===== config.mk =====
export PLATFORM = ihp-sg13g2
export DESIGN_NAME = bolucu_seq
export DESIGN_NICKNAME = d
export VERILOG_FILES = /design/src/rtl/bolucu_pkg.sv /design/src/rtl/bolucu_adim.sv /design/src/rtl/bolucu_seq.sv
export SDC_FILE = /design/constraint.sdc
export NUM_CORES = 1
export LEC_CHECK = 0
export BUFFER_PORTS_ARGS = -buffer_cell sg13g2_buf_4
export CAP_MARGIN = 30
export CORE_UTILIZATION = 40
export DETAILED_ROUTE_END_ITERATION = 10
export GPL_ROUTABILITY_DRIVEN = 0
export SLEW_MARGIN = 25
export SYNTH_ARGS = -nofsm -noshare
export SYNTH_HDL_FRONTEND = slang
export SYNTH_SLANG_ARGS = --single-unit

===== constraint.sdc =====
create_clock -name clk_i -period 3.7 [get_ports clk_i]
set_clock_uncertainty 0.2 [all_clocks]
set_input_delay 0.185 -clock clk_i [delete_from_list [all_inputs] [get_ports clk_i]]
set_output_delay 0.185 -clock clk_i [all_outputs]
set_load 0.005 [all_outputs]

===== src/rtl/bolucu_pkg.sv =====
// Shared constants and state encoding for the iterative divider.
package bolucu_pkg;

  localparam int unsigned VERI_BIT = 32;
  localparam int unsigned LATENCY  = VERI_BIT + 2;
  localparam int unsigned BOL_ADIM = LATENCY - 2;
  localparam int unsigned SAYAC_W  = $clog2(VERI_BIT);

  localparam logic [VERI_BIT-1:0] DIV0_BOLUM = '1;
  localparam logic [VERI_BIT-1:0] OVF_BOLUM  = {1'b1, {(VERI_BIT-1){1'b0}}};

  typedef enum logic [1:0] {
    BOSTA   = 2'd0,
    HAZIRLA = 2'd1,
    BOL     = 2'd2,
    DUZELT  = 2'd3
  } durum_t;

endpackage


===== src/rtl/bolucu_adim.sv =====
// One restoring-division step: shift in the next dividend bit, subtract if it fits.
module bolucu_adim
  import bolucu_pkg::*;
(
  input  logic [VERI_BIT-1:0] i_r,
  input  logic                i_q_msb,
  input  logic [VERI_BIT-1:0] i_d,
  output logic [VERI_BIT-1:0] o_r,
  output logic                o_q_bit
);

  logic [VERI_BIT:0]   w_kaydir;
  logic [VERI_BIT+1:0] w_fark;
  logic                w_borc;
  logic                w_unused_ust;

  assign w_kaydir = {i_r, i_q_msb};
  assign w_fark   = {1'b0, w_kaydir} - {2'b00, i_d};
  assign w_borc   = w_fark[VERI_BIT+1];

  // Borrow out means the shifted remainder is below the divisor: restore.
  always_comb begin
    o_q_bit = ~w_borc;
    o_r     = w_borc ? w_kaydir[VERI_BIT-1:0] : w_fark[VERI_BIT-1:0];
  end

  // The top bit of either candidate is always zero when it is selected.
  assign w_unused_ust = w_kaydir[VERI_BIT] ^ w_fark[VERI_BIT];

endmodule


===== src/rtl/bolucu_seq.sv =====
// Radix-2 restoring 32-bit divider, signed/unsigned, fixed LATENCY handshake.
module bolucu_seq
  import bolucu_pkg::*;
(
  input  logic                clk_i,
  input  logic                rstn_i,
  input  logic [VERI_BIT-1:0] islec0_i,
  input  logic [VERI_BIT-1:0] islec1_i,
  input  logic                isaretli_i,
  input  logic                islem_gecerli_i,
  output logic                hazir_o,
  input  logic                iptal_i,
  output logic [VERI_BIT-1:0] bolum_o,
  output logic [VERI_BIT-1:0] kalan_o,
  output logic                sonuc_gecerli_o
);

  durum_t              r_durum, w_durum_sonraki;
  logic [SAYAC_W-1:0]  r_sayac;
  logic [VERI_BIT-1:0] r_islec0, r_islec1, r_q, r_r, r_d, r_bolum, r_kalan;
  logic                r_isaretli, r_q_neg, r_r_neg, r_div0, r_ovf;
  logic                r_hazir, r_sonuc_gecerli;
  logic                w_kabul, w_sonuc_yukle, w_hazir_sonraki, w_q_bit;
  logic [VERI_BIT-1:0] w_abs0, w_abs1, w_r_sonraki, w_bolum_son, w_kalan_son;

  assign w_abs0 = (r_isaretli && r_islec0[VERI_BIT-1]) ? -r_islec0 : r_islec0;
  assign w_abs1 = (r_isaretli && r_islec1[VERI_BIT-1]) ? -r_islec1 : r_islec1;

  bolucu_adim u_adim (
    .i_r     (r_r),
    .i_q_msb (r_q[VERI_BIT-1]),
    .i_d     (r_d),
    .o_r     (w_r_sonraki),
    .o_q_bit (w_q_bit)
  );

  // State register.
  always_ff @(posedge clk_i or negedge rstn_i) begin
    if (!rstn_i) r_durum <= BOSTA;
    else         r_durum <= w_durum_sonraki;
  end

  // Next-state logic; flush overrides every state.
  always_comb begin
    w_durum_sonraki = r_durum;
    if (iptal_i) begin
      w_durum_sonraki = BOSTA;
    end else begin
      case (r_durum)
        BOSTA:   if (islem_gecerli_i) w_durum_sonraki = HAZIRLA;
        HAZIRLA: w_durum_sonraki = BOL;
        BOL:     if (r_sayac == '0) w_durum_sonraki = DUZELT;
        DUZELT:  w_durum_sonraki = BOSTA;
        default: w_durum_sonraki = BOSTA;
      endcase
    end
  end

  // FSM control outputs feeding the registered ports and datapath.
  always_comb begin
    w_kabul         = (r_durum == BOSTA) && islem_gecerli_i && !iptal_i;
    w_sonuc_yukle   = (r_durum == DUZELT) && !iptal_i;
    w_hazir_sonraki = (w_durum_sonraki == BOSTA);
  end

  // Final result: sign fix, then special cases take priority.
  always_comb begin
    w_bolum_son = r_q_neg ? -r_q : r_q;
    w_kalan_son = r_r_neg ? -r_r : r_r;
    if (r_div0) begin
      w_bolum_son = DIV0_BOLUM;
      w_kalan_son = r_islec0;
    end else if (r_ovf) begin
      w_bolum_son = OVF_BOLUM;
      w_kalan_son = '0;
    end
  end

  // Operand capture, preparation and the iterative shift/subtract.
  always_ff @(posedge clk_i or negedge rstn_i) begin
    if (!rstn_i) begin
      r_islec0   <= '0;
      r_islec1   <= '0;
      r_isaretli <= 1'b0;
      r_q_neg    <= 1'b0;
      r_r_neg    <= 1'b0;
      r_div0     <= 1'b0;
      r_ovf      <= 1'b0;
      r_q        <= '0;
      r_r        <= '0;
      r_d        <= '0;
      r_sayac    <= '0;
    end else begin
      case (r_durum)
        BOSTA: begin
          if (w_kabul) begin
            r_islec0   <= islec0_i;
            r_islec1   <= islec1_i;
            r_isaretli <= isaretli_i;
            r_q_neg    <= isaretli_i & (islec0_i[VERI_BIT-1] ^ islec1_i[VERI_BIT-1]);
            r_r_neg    <= isaretli_i & islec0_i[VERI_BIT-1];
          end
        end
        HAZIRLA: begin
          r_q     <= w_abs0;
          r_d     <= w_abs1;
          r_r     <= '0;
          r_div0  <= (r_islec1 == '0);
          r_ovf   <= r_isaretli && (r_islec0 == OVF_BOLUM) && (r_islec1 == '1);
          r_sayac <= SAYAC_W'(BOL_ADIM - 1);
        end
        BOL: begin
          r_q     <= {r_q[VERI_BIT-2:0], w_q_bit};
          r_r     <= w_r_sonraki;
          r_sayac <= r_sayac - 1'b1;
        end
        default: ;
      endcase
    end
  end

  // Registered handshake and result outputs; results hold until the next load.
  always_ff @(posedge clk_i or negedge rstn_i) begin
    if (!rstn_i) begin
      r_hazir         <= 1'b1;
      r_sonuc_gecerli <= 1'b0;
      r_bolum         <= '0;
      r_kalan         <= '0;
    end else begin
      r_hazir         <= w_hazir_sonraki;
      r_sonuc_gecerli <= w_sonuc_yukle;
      if (w_sonuc_yukle) begin
        r_bolum <= w_bolum_son;
        r_kalan <= w_kalan_son;
      end
    end
  end

  assign hazir_o         = r_hazir;
  assign sonuc_gecerli_o = r_sonuc_gecerli;
  assign bolum_o         = r_bolum;
  assign kalan_o         = r_kalan;

endmodule


==> run metrics, run 1 <==
outcome finished, final reports clean; core area 0.0672 mm2; fillers 3915; Nets 2058; initial DRC count 643; die height 297 um; total power 11.5 mW; GRT overflow 0; crit path time final 3.22 ns; Top delay family on crit path simple AND/OR/NAND/NOR gates; initial cell density of the core 0.409; Peak supply drop 6.87 mV; setup TNS 0 ns; WL final 54100 um; fmax 0.311 GHz; Cells after Synth 1849; CP Launch Type flop; syn nets 1918; DP Cell Count 1880; worst path required time 3.67 ns; worst path cell trace nand3b_1, and3_1, a21o_1, o21ai_1, a21o_1, nand3_1, a221oi_1, nor4_2, nor4_2, buf_1, buf_1, nor3_1, xnor2_1, o21ai_1; Placement Cell Area 0.0285 mm2; Unique masters post-synth 33; clk sinks 238; WL/cell 27.2 um; DP HPWL 43000 um; Hold Path Class flop to flop; vias in the first global route 12500; RSZ-0062 raised after global routing no; IO Pins 135; cell area after synthesis 0.0275 mm2; I/O Buffers 134; initial antenna violation count 0; largest area contributor in the netlist dfrbpq_1; Well Taps 0; Final setup viols 0; YS warnings 1; Hold Vio Cnt, Final 0; Cell Count, Final, Fillers Out 1990; Detailed Routing Iterations Pass 1 5; pre-CTS setup slack 0.532 ns; share of layout cells above drive strength 1 0.0950; WS Path Type flop to flop; share of the synthesized area in the top cell type 0.424; PwrDens 367 mW/mm2; DR DRC count 0; H-tree levels 3; Design Area, Final 0.0313 mm2; Slew @ Worst Pin 0.557 ns; max_slew headroom 0.778; worst setup margin 0.482 ns; Die ar. 0.0883 mm2; FP Rows 68; max-fanout violation count 0; CTS max path bufs 3; die width 297 um; CP arrival 3.19 ns; FF/Latch Area 0.0117 mm2; Synth Area per Inst 14.9 um2; Synth area leaders dfrbpq_1, o21ai_1, xnor2_1; Crit Path Max Fanout 8; CTS clk-pin slew, worst paths 0.03 ns; root buf cell buf_8; GRT Total Usage 0.0794; worst-skew pair later-pin latency 0.30 ns; P_leak 2460 nW; largest net degree at the start of global routing 9; ant diodes 0; clock buffer count from CTS 39; Tcrit/Tclk final 0.870; Synth Register Bits 238; Seq/Total Area, Yosys 0.424; Via Count 12500; crit path capture type flop; Finished Core Util 0.465; multi-input logic area 0.0133 mm2; Post-CTS Resized 0; CTS tree done; Max Transition Viols Final 0; max incr delay on CP 0.42 ns; max cap viols 0; CP max stage cell a221oi_1; DRT antenna net count 0; WHS 0.0832 ns; Worst Path Buf+Inv 2; Via-to-Cell Ratio 6.27; area delta synth->final 13.7%; global-route wire length before repair 84200 um
[final timing paths]
kind | from | endpoint | slack (ns) | cells past startpoint
hold / removal | kalan_o[13] | kalan_o[13] | 0.08 | 2
setup reg to reg | r_q[31] | r_r[6] | 0.48 | 14
hold reg to reg | kalan_o[13] | kalan_o[13] | 0.08 | 2
max in group asynchronous | rstn_i | kalan_o[3] | 1.93 | 6
min in group asynchronous | rstn_i | r_islec1[31] | 0.28 | 2
setup / recovery | r_q[31] | r_r[6] | 0.48 | 14
[report_power, final]
part | internal, mW | switching [mW] | total [mW]
combinational | 1.87 | 2.03 | 3.90
clock | 1.43 | 0.769 | 2.20
sequential | 4.64 | 0.707 | 5.35
[layer usage]
layer,global-route usage,vias up,routed length [um]
Metal1,-,6611,-
Metal2,0.188,5654,27300
Metal3,0.135,204,25700
Metal4,0,2,1140
Metal5,0,-,3
[sequential cells by signal, indices dropped and copies added (netlist names), 2 cells and up]
| signal | cells |
|---|---|
| r_islec0 | 32 |
| r_durum | 2 |
| r_d | 32 |
| r_r | 32 |
| r_sayac | 5 |
| r_q | 32 |
| kalan_o | 32 |
| r_islec1 | 32 |
| bolum_o | 32 |
[logic make-up (layout without fill, tap and decap cells)]
group,count (synthesis),in the layout,share of synthesized area
buffers and inverters,332,473,0.0908
multiplexers,78,78,0.0515
AND/OR/NAND/NOR,614,614,0.198
XOR/XNOR,177,177,0.0935
flip-flops,238,238,0.424
AO/OA/AOI/OAI,410,410,0.142
[worst min-delay path, stage by stage (launching register included)]
cell and delay, ns:
dfrbpq_1 0.17, nand2_1 0.04, o21ai_1 0.04
[placed cells by master, fill, tap and decap left out, types with 12 or more instances in the layout]
| cell | netlist | layout |
|---|---|---|
| nor3_1 | 53 | 53 |
| dlygate4sd3_1 | 0 | 68 |
| or4_1 | 13 | 13 |
| buf_4 | 8 | 134 |
| and2_1 | 13 | 13 |
| buf_16 | 0 | 32 |
| nor4_1 | 20 | 20 |
| a21oi_1 | 96 | 96 |
| nand4_1 | 20 | 20 |
| nand2b_1 | 55 | 55 |
| nor2_1 | 84 | 84 |
| or2_1 | 21 | 21 |
| mux2_1 | 78 | 78 |
| buf_1 | 199 | 158 |
| a22oi_1 | 30 | 30 |
| inv_1 | 70 | 70 |
| dfrbpq_1 | 238 | 238 |
| nand2_1 | 213 | 213 |
| xnor2_1 | 122 | 122 |
| o21ai_1 | 254 | 254 |
| xor2_1 | 55 | 55 |
| a221oi_1 | 15 | 15 |
| a21o_1 | 14 | 14 |
| and3_1 | 12 | 12 |
| nor2b_1 | 33 | 33 |
| nand3_1 | 45 | 45 |
[synthesized netlist by cell type]
cell type,number
o21ai_1,254
dfrbpq_1,238
nand2_1,213
buf_1,199
xnor2_1,122
a21oi_1,96
nor2_1,84
mux2_1,78
inv_1,70
nand2b_1,55
xor2_1,55
nor3_1,53
buf_2,50
nand3_1,45
nor2b_1,33
a22oi_1,30
or2_1,21
nand4_1,20
nor4_1,20
a221oi_1,15
a21o_1,14
and2_1,13
or4_1,13
and3_1,12
nor4_2,9
buf_4,8
nand3b_1,8
or3_1,7
and4_1,6
buf_8,4
nor3_2,2
a21oi_2,1
inv_2,1
[layout make-up]
cell class / count / area share
Inverter: 71 / 0.0124
Clock buffer: 41 / 0.0532
Clock inverter: 1 / 0.000232
Multi-Input combinational cell: 1279 / 0.427
Timing Repair Buffer: 360 / 0.134
Sequential cell: 238 / 0.373
[what timing repair did]
item	CTS	global route
setup buffers	0	0
hold buffers	68	0
endpoints found under the hold margin	72	0
No activity file was read; power rests on OpenSTA's default activity.
==> run 2: changes to the inputs <==
--- a/config.mk
+++ b/config.mk
@@ -9,7 +9,7 @@
 export CAP_MARGIN = 30
 export CORE_UTILIZATION = 40
 export DETAILED_ROUTE_END_ITERATION = 10
-export GPL_ROUTABILITY_DRIVEN = 0
+export SETUP_SLACK_MARGIN = 0.5
 export SLEW_MARGIN = 25
 export SYNTH_ARGS = -nofsm -noshare
 export SYNTH_HDL_FRONTEND = slang
==> run 2 against run 1 <==
Against the previous run:
- sequential share of layout area is 0.22 points lower
- power is 1.3% higher
- utilization is 0.27 points higher
- clock power hardly changed
- routed wire length is 0.22% higher
- die area stayed put
- sequential power hardly changed
- final area is 0.58% higher
- critical path type unchanged
==> run metrics, run 2 (same netlist as run 1, synthesis figures left out) <==
I/O Buffers 134; global-route wire length before repair 84200 um; Placement Cell Area 0.0285 mm2; CTS clk-pin slew, worst paths 0.03 ns; CTS max path bufs 3; Reg2Reg Launch Point r_q[31]; Hold Path Class flop to flop; Detailed Routing Iterations Pass 1 5; core area 0.0672 mm2; Nets 2079; CP Launch Type flop; PwrDens 369 mW/mm2; WL/cell 27.0 um; clock buffer count from CTS 39; Via-to-Cell Ratio 6.23; share of layout cells above drive strength 1 0.0970; root buf cell buf_8; Net Switching 3.56 mW; IO Pins 135; Comb pwr share 0.349; Crit Path Max Fanout 8; commonest non-fill, non-tap cells in the layout o21ai_1, dfrbpq_1, nand2_1, buf_1, buf_4; Worst Hold Endpoint kalan_o[13]; max-fanout violation count 0; RSZ-0062 raised after global routing no; FF-to-FF path depth 15; RD Place Congestion 0.492; initial antenna violation count 0; crit path capture type flop; die height 297 um; Max Transition Viols Final 0; WS Path Type flop to flop; outcome finished, final reports clean; vias in the first global route 12500; Via Count 12500; beginning of the worst hold path kalan_o[13]; DP HPWL 43000 um; WL final 54200 um; GRT Total Usage 0.0794; max cap viols 0; H-tree levels 3; Tcrit/Tclk final 0.807; fillers 3903; DP Cell Count 1880; CTS tree done; R2R Setup Slk 0.71 ns; Internal 8.05 mW; Well Taps 0; initial cell density of the core 0.409; Clk pwr share 0.190; CP arrival 2.96 ns; DR WL Metal3 25800 um; wl on Metal2 27600 um; crit path time final 2.99 ns; Die ar. 0.0883 mm2; GRT overflow 0; clk sinks 238; ant diodes 0; Peak supply drop 6.03 mV; FP Rows 68; DRT antenna net count 0; worst-skew pair later-pin latency 0.30 ns; DR DRC count 0; die width 297 um; fmax 0.335 GHz; largest net degree at the start of global routing 9; P_leak 2450 nW; register share of total power 0.461; Finished Core Util 0.467; R2R Path End r_r[6]; area delta synth->final 14.4%; Final setup viols 0; commonest non-fill, non-tap cell in the layout o21ai_1; setup TNS 0 ns; Design Area, Final 0.0314 mm2; Cell Count, Final, Fillers Out 2011; Hold Vio Cnt, Final 0; initial DRC count 673; worst path required time 3.67 ns; DR WL Metal4 884 um; WHS 0.0832 ns; Hold Path Depth 2; switching part of the total power 0.306; max_slew headroom 0.770; Slew @ Worst Pin 0.576 ns
[run 2: cell types whose count changed in the layout (fill, tap and decap cells not counted)]
cell	before	now
buf_1	158	176
nor4_1	20	18
and4_2	0	1
buf_2	0	3
nor4_2	9	11
and4_1	6	5
[run 2: worst max-delay path by stage]
stage,from,to,cells after the start
6_report,r_q[31],r_r[6],15
3_3_place_gp,r_q[31],r_r[8],14
3_5_place_dp,r_q[31],r_r[5],14
2_1_floorplan,r_r[1],kalan_o[29],17
5_1_grt,r_r[0],kalan_o[29],14
4_1_cts,r_q[31],r_r[5],14
[run 2: through the flow]
step                      setup slack (ns)  total power, mW
after floorplan                       1.11             8.33
after global placement               0.657             9.13
after detailed placement             0.532             9.22
after CTS                            0.514             11.5
after global routing                 0.506             12.3
final                                0.714             11.6
[run 2: routing by layer]
metal   GRT usage  up-vias  part of all wire
Metal4          0        2             0.016
Metal3      0.135      176              0.48
Metal5          0        -           0.00039
Metal2      0.188     5700              0.51
Metal1          -     6649                 -
[run 2: power groups by stage]
stage	Combinational [mW]	Sequential, mW	Clock (mW)
after global routing	4.49	5.46	2.31
after CTS	3.90	5.36	2.22
after detailed placement	3.84	5.38	0
after global placement	3.77	5.36	0
after floorplan	3.50	4.83	0
final	4.05	5.35	2.20
[run 2: timing repair]
| action | 4_1_cts | 5_1_grt |
|---|---|---|
| hold endpoints to repair | 72 | 0 |
| hold buffers | 68 | 0 |
| setup endpoints to repair | 0 | 32 |
| resized for setup | 0 | 3 |
| setup buffers | 0 | 21 |
[run 2: critical path: stages, from the launching register on]
cell and delay (ns):
dfrbpq_1 0.25, nand3b_1 0.22, and3_1 0.15, a21o_1 0.13
o21ai_1 0.20, a21o_1 0.20, nand4_1 0.18, a221oi_1 0.17
buf_2 0.13, nor4_2 0.07, nor4_2 0.25, buf_1 0.22
buf_1 0.20, nor3_1 0.09, xnor2_1 0.11, o21ai_1 0.09
[run 2: cell type report]
class / instances / area (um2) / area share
clock buffer: 41 / 1660 / 0.0529
clock inverter: 1 / 7.26 / 0.000231
inverter: 71 / 388 / 0.0124
multi-input combinational: 1279 / 13400 / 0.425
sequential: 238 / 11700 / 0.371
timing repair buffer: 381 / 4360 / 0.139
==> run 3: changes to the inputs <==
==> constraint.sdc (replaced) <==
create_clock -name clk_i -period 2.9 [get_ports clk_i]
set_clock_uncertainty 0.2 [all_clocks]
set_input_delay 0.145 -clock clk_i [delete_from_list [all_inputs] [get_ports clk_i]]
set_output_delay 0.145 -clock clk_i [all_outputs]
set_load 0.005 [all_outputs]
==> run 3 against run 2 <==
Against the previous run:
- die area stayed put
- first-iteration DRC count rose by 23%
- final area is 4.1% higher
- clock power rose by 28%
- final cell count grew 5.0%
- flip-flop and latch count unchanged
- register-to-register slack lost 0.50 ns
- routed wire length is 7.7% higher
- critical path type unchanged
- critical endpoint is now kalan_o[13]
==> run metrics, run 3 (same netlist as run 1, synthesis figures left out) <==
CTS max path bufs 3; Via-to-Cell Ratio 6.25; I/O Buffers 134; Crit Path Max Fanout 4; max-fanout violation count 0; Cell Count, Final, Fillers Out 2112; worst-skew pair later-pin latency 0.31 ns; CTS clk-pin slew, worst paths 0.03 ns; Peak supply drop 16.5 mV; RSZ-0062 raised after global routing yes; largest net degree at the start of global routing 9; clk sinks 238; WL/cell 27.6 um; vias in the first global route 13100; global-route wire length before repair 89700 um; max incr delay on CP 0.19 ns; Top delay family on crit path buffers and inverters; Hold Vio Cnt, Final 0; worst setup margin 0.212 ns; max_slew headroom 0.753; setup TNS 0 ns; IO Pins 135; GRT Total Usage 0.0846; multi-input logic area 0.0136 mm2; DRT antenna net count 0; CP arrival 2.65 ns; FF/Latch Area 0.0117 mm2; max cap viols 0; Tcrit/Tclk final 0.927; Well Taps 0; ant diodes 0; CP max stage cell dfrbpq_2; RD Place Congestion 0.489; Via Count 13200; Slew @ Worst Pin 0.620 ns; fillers 3814; GRT overflow 0; commonest non-fill, non-tap cell in the layout o21ai_1; commonest non-fill, non-tap cells in the layout o21ai_1, buf_1, dfrbpq_1, nand2_1, buf_4; share of layout cells above drive strength 1 0.133; CTS tree done; CP Launch Type flop; outcome finished, final reports clean; die height 297 um; H-tree levels 3; DP HPWL 44900 um; die width 297 um; Final setup viols 0; worst path required time 2.86 ns; Die ar. 0.0883 mm2; pre-CTS setup slack 0.199 ns; fmax 0.372 GHz; core area 0.0672 mm2; DR DRC count 0; Design Area, Final 0.0327 mm2; Worst Path Buf+Inv 15; root buf cell buf_8; initial cell density of the core 0.409; Hold Path Class flop to flop; Placement Cell Area 0.0288 mm2; Max Transition Viols Final 0; WL final 58400 um; Finished Core Util 0.487; crit path capture type flop; clock buffer count from CTS 39; FP Rows 68; PwrDens 496 mW/mm2; worst path cell trace nor4_2, and4_1, nand4_1, buf_1, buf_1, buf_2, buf_8, buf_8, buf_8, buf_8, buf_8, buf_1, buf_1, buf_2, buf_2, buf_1, buf_1, buf_2, nor2_2, a21oi_2, xor2_1, a22oi_1, o21ai_1; P_leak 2390 nW; Detailed Routing Iterations Pass 1 5; crit path time final 2.69 ns; WS Path Type flop to flop; Nets 2180; DP Cell Count 1912; cell repeated most along the worst path buf_1; initial antenna violation count 0; initial DRC count 827; area delta synth->final 19.1%; WHS 0.0822 ns; total power 16.2 mW
==> run 3: what timing repair did <==
item,CTS,global route
setup buffers,62,28
gates resized for setup,52,40
hold buffers,68,0
setup endpoints to repair,51,66
pin swaps,60,36
endpoints found under the hold margin,75,0
==> run 3: final cells by class <==
type | instances | area share
clock inverters | 1 | 0.000222
inverters | 71 | 0.0119
clock buffers | 41 | 0.0508
repair buffers | 482 | 0.164
flip-flops and latches | 238 | 0.357
multi-input cells | 1279 | 0.416
==> run 3: worst paths after layout <==
path                       slack (ns)            to         from  cells after the start
max in group asynchronous        1.33   bolum_o[28]       rstn_i                      6
min in group asynchronous        0.36  r_islec1[23]       rstn_i                      3
min                              0.08   kalan_o[10]  kalan_o[10]                      2
min reg2reg                      0.08   kalan_o[10]  kalan_o[10]                      2
max                              0.21   kalan_o[13]       r_r[1]                     23
max reg2reg                      0.21   kalan_o[13]       r_r[1]                     23
==> run 3: where the power goes <==
group / switching [mW] / total [mW] / internal [mW]
clock network: 0.984 / 2.82 / 1.83
logic: 3.21 / 6.60 / 3.39
registers: 0.863 / 6.80 / 5.94
==> run 3: routing by layer <==
layer / up-vias / global-route usage / wire [um]
Metal5: - / 0 / 0
Metal4: 0 / 0.00304 / 1940
Metal3: 319 / 0.142 / 26900
Metal2: 6031 / 0.199 / 29500
Metal1: 6851 / - / -
==> run 3: worst min-delay path, stage by stage, from the launching register on <==
cell and delay [ns]:
dfrbpq_1 0.18, nand2_1 0.04, o21ai_1 0.04
